File: config.mk
export PLATFORM = ihp-sg13g2
export DESIGN_NAME = change_dispenser
export DESIGN_NICKNAME = d
export VERILOG_FILES = /design/src/rtl/change_dispenser.sv
export SDC_FILE = /design/constraint.sdc
export NUM_CORES = 1
export LEC_CHECK = 0
export ABC_AREA = 1
export BUFFER_PORTS_ARGS = -buffer_cell sg13g2_buf_2
export CAP_MARGIN = 0
export CORE_ASPECT_RATIO = 1.75
export CORE_MARGIN = 30
export CORE_UTILIZATION = 30
export CTS_BUF_LIST = sg13g2_buf_4 sg13g2_buf_8 sg13g2_buf_16
export DETAILED_ROUTE_END_ITERATION = 7
export SLEW_MARGIN = 20
export SYNTH_ARGS = -nofsm -noshare
export SYNTH_HDL_FRONTEND = slang
export SYNTH_SLANG_ARGS = --single-unit
File: constraint.sdc
create_clock -name CLK -period 2.15 [get_ports CLK]
set_input_delay 0.215 -clock CLK [delete_from_list [all_inputs] [get_ports CLK]]
set_output_delay 0.215 -clock CLK [all_outputs]
set_load 0.02 [all_outputs]
File: src/rtl/change_dispenser.sv
// rtl/change_dispenser.sv - coin change dispenser with per-denomination inventory
//
// Purpose: pays a change request given in nickel units. It ejects one coin at a
// time, choosing greedily in the order quarter, dime, nickel, and never goes back
// to reconsider a choice. Each denomination has an inventory counter. A rising
// edge on a coin input adds one to it, and every dispense takes one away.
//
// Optional build macro: CHANGE_INV_OUT_EN exposes the live inventory counts and a
// low_stock flag as extra outputs.
//
// Ports:
//   CLK                 clock, rising edge
//   RESET               synchronous active-low reset
//   start, amount       request strobe and change due (nickel units), taken in IDLE
//   inquarter/indime/innickle   deposit levels, one rising edge per coin
//   busy                high in every state except IDLE
//   done, short         one-cycle completion pulse; short = amount left unpaid
//   remaining           amount not yet paid, holds after done
//   outquarter/outdime/outnickle coin eject pulses, at most one high at a time
//   inv_quarter/inv_dime/inv_nickle, low_stock (CHANGE_INV_OUT_EN only)
module change_dispenser #(
  parameter int AMT_W        = 6,
  parameter int INV_W        = 8,
  parameter int Q_INIT       = 20,
  parameter int D_INIT       = 20,
  parameter int N_INIT       = 20,
  parameter int PULSE_CYCLES = 1,
  parameter int GAP_CYCLES   = 1
) (
  input  logic             CLK,
  input  logic             RESET,
  input  logic             start,
  input  logic [AMT_W-1:0] amount,
  input  logic             inquarter,
  input  logic             indime,
  input  logic             innickle,
  output logic             busy,
  output logic             done,
  output logic             short,
  output logic [AMT_W-1:0] remaining,
`ifdef CHANGE_INV_OUT_EN
  output logic [INV_W-1:0] inv_quarter,
  output logic [INV_W-1:0] inv_dime,
  output logic [INV_W-1:0] inv_nickle,
  output logic             low_stock,
`endif
  output logic             outquarter,
  output logic             outdime,
  output logic             outnickle
);

  typedef enum logic [2:0] {S_IDLE, S_SELECT, S_PULSE, S_GAP, S_FINISH} state_t;
  typedef enum logic [1:0] {C_NONE, C_QUARTER, C_DIME, C_NICKLE} coin_t;

  localparam logic [INV_W-1:0] INV_MAX    = '1;
  localparam logic [15:0]      PULSE_LAST = 16'(PULSE_CYCLES - 1);
  localparam logic [15:0]      GAP_LAST   = 16'(GAP_CYCLES - 1);

  state_t           state, state_nxt;
  coin_t            coin, coin_pick;
  logic [AMT_W-1:0] rem, coin_val;
  logic [INV_W-1:0] q_cnt, d_cnt, n_cnt;
  logic [2:0]       in_prev, dep;
  logic [15:0]      cnt;

  // Each deposit input is a level that rises once per coin, so a coin is
  // counted on the rising edge of its input.
  assign dep = {inquarter, indime, innickle} & ~in_prev;

  // A deposit and a dispense in the same cycle cancel each other. A full
  // counter ignores further deposits. SELECT only dispenses a coin whose
  // count is nonzero, so the decrement can never wrap.
  function automatic logic [INV_W-1:0] inv_next(input logic [INV_W-1:0] cur,
                                                input logic deposit,
                                                input logic dispense);
    if (deposit && !dispense)
      return (cur == INV_MAX) ? cur : cur + 1'b1;
    else if (dispense && !deposit)
      return cur - 1'b1;
    else
      return cur;
  endfunction

  always_comb begin
    state_nxt  = state;
    coin_pick  = C_NONE;
    coin_val   = '0;
    done       = 1'b0;
    short      = 1'b0;
    outquarter = 1'b0;
    outdime    = 1'b0;
    outnickle  = 1'b0;
    case (state)
      S_IDLE: if (start) state_nxt = S_SELECT;
      S_SELECT: begin
        // The thresholds guarantee that remaining never underflows.
        if (rem >= AMT_W'(5) && q_cnt != '0) begin
          coin_pick = C_QUARTER;
          coin_val  = AMT_W'(5);
        end else if (rem >= AMT_W'(2) && d_cnt != '0) begin
          coin_pick = C_DIME;
          coin_val  = AMT_W'(2);
        end else if (rem != '0 && n_cnt != '0) begin
          coin_pick = C_NICKLE;
          coin_val  = AMT_W'(1);
        end
        state_nxt = (coin_pick == C_NONE) ? S_FINISH : S_PULSE;
      end
      S_PULSE: begin
        outquarter = (coin == C_QUARTER);
        outdime    = (coin == C_DIME);
        outnickle  = (coin == C_NICKLE);
        if (cnt == PULSE_LAST) state_nxt = S_GAP;
      end
      S_GAP: if (cnt == GAP_LAST) state_nxt = S_SELECT;
      S_FINISH: begin
        done      = 1'b1;
        short     = (rem != '0);
        state_nxt = S_IDLE;
      end
      default: state_nxt = S_IDLE;
    endcase
    busy = (state != S_IDLE);
  end

  always_ff @(posedge CLK) begin
    if (!RESET) begin
      state   <= S_IDLE;
      coin    <= C_NONE;
      rem     <= '0;
      cnt     <= '0;
      in_prev <= '0;
      q_cnt   <= INV_W'(Q_INIT);
      d_cnt   <= INV_W'(D_INIT);
      n_cnt   <= INV_W'(N_INIT);
    end else begin
      state   <= state_nxt;
      in_prev <= {inquarter, indime, innickle};
      q_cnt   <= inv_next(q_cnt, dep[2], coin_pick == C_QUARTER);
      d_cnt   <= inv_next(d_cnt, dep[1], coin_pick == C_DIME);
      n_cnt   <= inv_next(n_cnt, dep[0], coin_pick == C_NICKLE);
      // The pulse and gap timer restarts on every state change.
      cnt     <= (state_nxt != state) ? '0 : cnt + 16'd1;
      if (state == S_IDLE && start) rem <= amount;
      if (coin_pick != C_NONE) begin
        rem  <= rem - coin_val;
        coin <= coin_pick;
      end
    end
  end

  assign remaining = rem;

`ifdef CHANGE_INV_OUT_EN
  assign inv_quarter = q_cnt;
  assign inv_dime    = d_cnt;
  assign inv_nickle  = n_cnt;
  assign low_stock   = (q_cnt < INV_W'(2)) || (d_cnt < INV_W'(2)) || (n_cnt < INV_W'(2));
`endif

endmodule

-- After elaboration in Yosys (flattened, before gate mapping)
Cells that the tools add are included.
- input port bits: 12
- output and inout bits: 12
- register bits after elaboration: 54
- reductions and logical operators: 33
- bitwise operators: 3
- equal/unequal tests: 17
- muxes and demuxes: 30
- $lt $le $gt $ge: 2
- add/sub/neg operators: 8
- operators by type and width (kind ; number):
    $mux 8 ; 9
    $add 8x1->8 const B ; 3
    $eq 8x8->1 const B ; 3
    $reduce_bool 8->1 ; 3
    $sub 8x1->8 const B ; 3
    $mux 3 ; 6
    $add 16x1->16 const B ; 1
    $logic_not 16->1 ; 1
    $mux 2 ; 6
    $mux 6 ; 2
    $pmux 3 s4 ; 1
    $logic_and 1x1->1 ; 10
    $reduce_bool 2->1 ; 5
    $eq 2x2->1 const B ; 4
    $eq 3x2->1 const B ; 2
    $ge 6x2->1 const B ; 1
    $ge 6x3->1 const B ; 1
    $logic_not 1->1 ; 6
    $mux 1 ; 6
    $ne 2x2->1 const B ; 3
    $reduce_and 2->1 ; 3
    $reduce_bool 6->1 ; 1
    $sub 6x6->6 ; 1
    $eq 2x1->1 const B ; 2
    other kinds (10) ; 10

-- Longest topological paths before layout
- depth in word-level cells: 12
- mapped depth: 20
- mapped depth without buffers: 18

-- Worst setup path after synthesis
OpenSTA, ideal clock, no wires.
- path type: register -> register
- start: register rem[4], in the netlist remaining[4]
- end: register q_cnt[7]
- slack: 601 ps
- required time: 2030 ps
- setup time: 120 ps
- stages on the path, launching flop included: 19
- arrival: 1429 ps
- clock period less this slack: 1549 ps
- path buffers: 1
- cells stage by stage: dfrbpq_1 > inv_1 > nand3_1 > nor2_1 > nor2_2 > nand2_2 > nand2_2 > buf_8 > xnor2_1 > nor2_1 > a21oi_2 > nor2_1 > nor2_2 > nor2_2 > nor2b_2 > a21oi_1 > nand3_1 > nand2_2 > nor2_2
- cells in the longest elaborated chain, start to end: 12
- elaborated cells on any way between the ends: 19
- RTL lines (item ; line ; source):
    from (decl) ; 61 ; logic [AMT_W-1:0] rem, coin_val;
    from (signal assigned) ; 144 ; if (state == S_IDLE && start) rem <= amount;
    from (signal assigned) ; 146 ; rem <= rem - coin_val;
    parallel branches: the longest is 4 deep, another holds $ge 6x2->1 ; - ;
    $mux 2 (*) ; 97 ; if (rem >= AMT_W'(5) && q_cnt != '0) begin
    $mux 2 (*) (2 in a row) ; 93 ; case (state)
    $eq 2x1->1 (*) ; 139 ; q_cnt <= inv_next(q_cnt, dep[2], coin_pick == C_QUARTER);
    $logic_not 1->1 ; 76 ; if (deposit && !dispense)
    $logic_and 1x1->1 ; 76 ;
    $ne 2x2->1 (no line) / $reduce_bool 2->1 (equally long branches) ; - ;
    $reduce_and 2->1 (no line) ; - ;
    to (signal assigned) ; 133 ; q_cnt <= INV_W'(Q_INIT);
    to (signal assigned) ; 139 ;
    to (decl) ; 62 ; logic [INV_W-1:0] q_cnt, d_cnt, n_cnt;
Mark *: on every way between the ends. The select of a mux whose other input is x is not followed.
A chain may end at the register's enable or synchronous reset.

-- Worst setup path in the final report
- start: register rem[4], in the netlist remaining[4]
- end: register n_cnt[6]
- cells in the longest elaborated chain, start to end: 12
- elaborated cells on any way between the ends: 19
- RTL lines (item ; line ; source):
    parallel branches: the longest is 4 deep, another holds $ge 6x2->1 ; - ;
    $mux 2 (*) ; 97 ;
    $mux 2 (*) (2 in a row) ; 93 ;
    $eq 2x2->1 (*) ; 141 ; n_cnt <= inv_next(n_cnt, dep[0], coin_pick == C_NICKLE);
    $logic_not 1->1 ; 76 ;
    $logic_and 1x1->1 ; 76 ;
    $ne 2x2->1 (no line) / $reduce_bool 2->1 (equally long branches) ; - ;
    $reduce_and 2->1 (no line) ; - ;
    to (signal assigned) ; 135 ; n_cnt <= INV_W'(N_INIT);
    to (signal assigned) ; 141 ;
    to (decl) ; 62 ;
Marked as above.

==> out/summary.log <==
INFO  status         result_of_the_run=completed
INFO  grt            gr-total-overflow=0
INFO  die            die_w=170µm
INFO  logic_synthesis synthesis.instances=472
INFO  clock_tree     post_cts_hold_buffer_count=0
INFO  setup_path     start_kind=flop
INFO  finish         register_area=2650µm²
INFO  sta            finClkSkew=0.00401ns
INFO  die            die_area=43,000µm²
INFO  sta            drv_fanout=0
INFO  sta            setup-tns-final=0ns
INFO  pwr            comb_power_share=34.4%
INFO  finish         drive_above_1_share=12.7%
INFO  die            ios=24
INFO  grt            antenna_found_initial=0
INFO  die            core_area=20,800µm²
INFO  pwr            pwr_dens=504nW/µm²
INFO  finish         area_growth_syn_to_layout=11.1%
INFO  pwr            power_frac_seq=50.0%
INFO  clock_tree     cts_tree=built
INFO  pwr            worst_ir_drop_vdd=0.0137V
INFO  sta            hold_violations=0
INFO  clock_tree     numCtsBuffers=9
INFO  sta            fmax=519MHz
INFO  finish         layout.nets=569
INFO  detailed_routing dr.pass1.iters=4
INFO  sta            drv_slew=0
INFO  setup_path     cp_data_arrival_time=1.98ns
INFO  detailed_routing drtIter0Drc=232
INFO  clock_tree     ctsResizeCount=0
INFO  die            dieHeight=253µm
INFO  clock_tree     clkSinkCount=54
INFO  pwr            netSwitchingPower=1.17mW
INFO  clock_tree     clock_tree.buffer_depth=2
INFO  sta            timing.max_slew.rel_slack=90.9%
INFO  clock_tree     htreeDepth=3
INFO  sta            max_slew.worst_pin.slew=0.228ns
INFO  clock_tree     cts_setup_buffers=0
INFO  pwr            power.share.clock=15.5%
INFO  sta            final.period_utilization=89.7%
INFO  finish         post-route-cell-area=7090µm²
INFO  logic_synthesis synth_cell_type_count=31
INFO  placed_design  buffer_ports.inserted=23
INFO  setup_path     critical_path_class=flop to flop
INFO  run            maxCapViolations=0
INFO  sta            report.final.setup_viol=0
INFO  grt            globalRouteTotalUtil=3.61%
INFO  setup_path     worst_setup_end_kind=flop
INFO  logic_synthesis synth_area=6380µm²
INFO  die            initial_core_util=30.7%
INFO  grt            first_global_vias=2,892
INFO  finish         finalNonFillerCells=557
INFO  detailed_routing post-route-drc-count=0
INFO  setup_path     critical_path.max_fanout=6
INFO  placed_design  place.detailed.instances=546
INFO  finish         layout.cells.most_common_list=sg13g2_nand2_1, sg13g2_nor2_1, sg13g2_dfrbpq_1, sg13g2_tiehi, sg13g2_inv_1
INFO  detailed_routing final_antenna_net_count=0
INFO  logic_synthesis ys_ff_latch=54
INFO  clock_tree     clk_root_buffer_cell=sg13g2_buf_8
INFO  detailed_routing average_wire_per_standard_cell=20.4µm
INFO  pwr            p_sw_share=32.6%
INFO  detailed_routing num_vias=3,142
INFO  grt            grt_start_max_net_pins=9
INFO  clock_tree     clkSlewWorstSetupHoldPaths=0.03ns
INFO  setup_path     worstPathRequired=2.21ns
INFO  placed_design  placed_cell_area=6860µm²
INFO  sta            grt_setup_unrepaired=false
INFO  finish         fill_cells=1,396
INFO  placed_design  dp_hpwl=9300µm
INFO  sta            period_needed=1.93ns
INFO  placed_design  placer_congestion_estimate=0.496
INFO  die            row_count=50
INFO  detailed_routing detail_route.vias_per_cell=5.64
INFO  setup_path     register_to_register_setup_slack=0.22ns
INFO  grt            wire_length_of_the_first_global_routing_pass=18,000µm
INFO  pwr            p_int=2.41mW
INFO  worst_hold_path min_path_type=input pin to flop
INFO  pwr            static-leakage-power=877nW
INFO  logic_synthesis sequential_element_share_of_the_synthesized_area=41.5%
INFO  logic_synthesis avgSynthCellArea=13.5µm²
INFO  finish         antennaDiodeCount=0
INFO  die            num_tap_cells=0
INFO  detailed_routing drt_wl_total=11,400µm
INFO  clock_tree     insertion_delay=0.18ns
INFO  logic_synthesis synth_warn=1
INFO  finish         area_of_combinational_cells_with_multiple_inputs=3190µm²
INFO  finish         final_common_cell=sg13g2_nand2_1
==> power groups by stage <==
stage,combinational (mW),sequential (mW),clock (mW)
2_1_floorplan,1.00,1.75,0
3_3_place_gp,1.19,1.79,0
3_5_place_dp,1.22,1.80,0
4_1_cts,1.22,1.79,0.575
5_1_grt,1.37,1.81,0.608
6_report,1.23,1.79,0.556
==> per-stage QoR <==
| step | setup WS, ns | total power [mW] | hold WS, ns | utilization (%) |
|---|---|---|---|---|
| after floorplan | 0.601 | 2.76 | 0.259 | - |
| after global placement | 0.326 | 2.99 | 0.277 | 33.0 |
| after detailed placement | 0.273 | 3.02 | 0.285 | 33.0 |
| after CTS | 0.260 | 3.59 | 0.170 | 34.1 |
| after global routing | 0.0332 | 3.79 | 0.172 | 34.1 |
| final | 0.222 | 3.57 | 0.186 | 34.1 |
==> Yosys cell counts, drive strengths merged <==
cell	count	area, µm²
a21o	1	12.7
a21oi	46	428
a221oi	3	43.5
a22oi	1	10.8
and2	2	18.1
buf	17	218
dfrbpq	54	2650
inv	55	314
nand2	74	584
nand2b	11	99.8
nand3	18	163
nand3b	1	12.7
nand4	8	87.1
nor2	66	501
nor2b	18	192
nor3	23	223
nor4	4	43.5
o21ai	40	363
or2	2	18.1
tiehi	1	7.26
xnor2	18	261
xor2	9	131
==> per-layer routing <==
layer / vias up / routed length [µm] / track usage [%]
Metal4: 0 / 356 / 0.0713
Metal5: - / 0 / 0
Metal1: 1683 / - / -
Metal2: 1392 / 6790 / 10.2
Metal3: 67 / 4210 / 4.73
==> flip-flops by register name, indices dropped and copies added (netlist names) <==
| signal | count |
|---|---|
| state | 3 |
| coin | 2 |
| remaining | 6 |
| in_prev | 3 |
| q_cnt | 8 |
| n_cnt | 8 |
| d_cnt | 8 |
| cnt | 16 |
==> worst max-delay path: stages (launching register included) <==
cell             delay (ns)
sg13g2_dfrbpq_1        0.20
sg13g2_nor3_1          0.20
sg13g2_nand3_1         0.19
sg13g2_nand2_1         0.09
sg13g2_nor2_1          0.06
sg13g2_nand2_2         0.06
sg13g2_nand2_1         0.19
sg13g2_buf_1           0.16
sg13g2_nand2_1         0.06
sg13g2_nand2_1         0.07
sg13g2_nor2_1          0.09
sg13g2_nand4_1         0.12
sg13g2_o21ai_1         0.09
sg13g2_xor2_1          0.15
sg13g2_a21oi_1         0.07
==> final timing paths <==
| kind | start | endpoint | cells past startpoint |
|---|---|---|---|
| min reg2reg | cnt[0] | cnt[0] | 1 |
| max reg2reg | remaining[4] | n_cnt[6] | 14 |
| max | remaining[4] | n_cnt[6] | 14 |
| min | innickle | in_prev[0] | 3 |
==> layout make-up <==
class,count,area share [%]
inverters,55,4.43
clock inverters,2,0.154
tie cells,54,5.53
flip-flops and latches,54,37.3
repair buffers,38,4.48
clock buffers,9,3.00
multi-input cells,345,45.1
==> logic make-up after synthesis <==
group	after synthesis	synth area share [%]
AO/OA/AOI/OAI	91	13.5
XOR/XNOR	27	6.15
buffers and inverters	72	8.34
flip-flops	54	41.5
other	1	0.114
AND/OR/NAND/NOR	227	30.5
No activity file was read; power rests on OpenSTA's default activity.
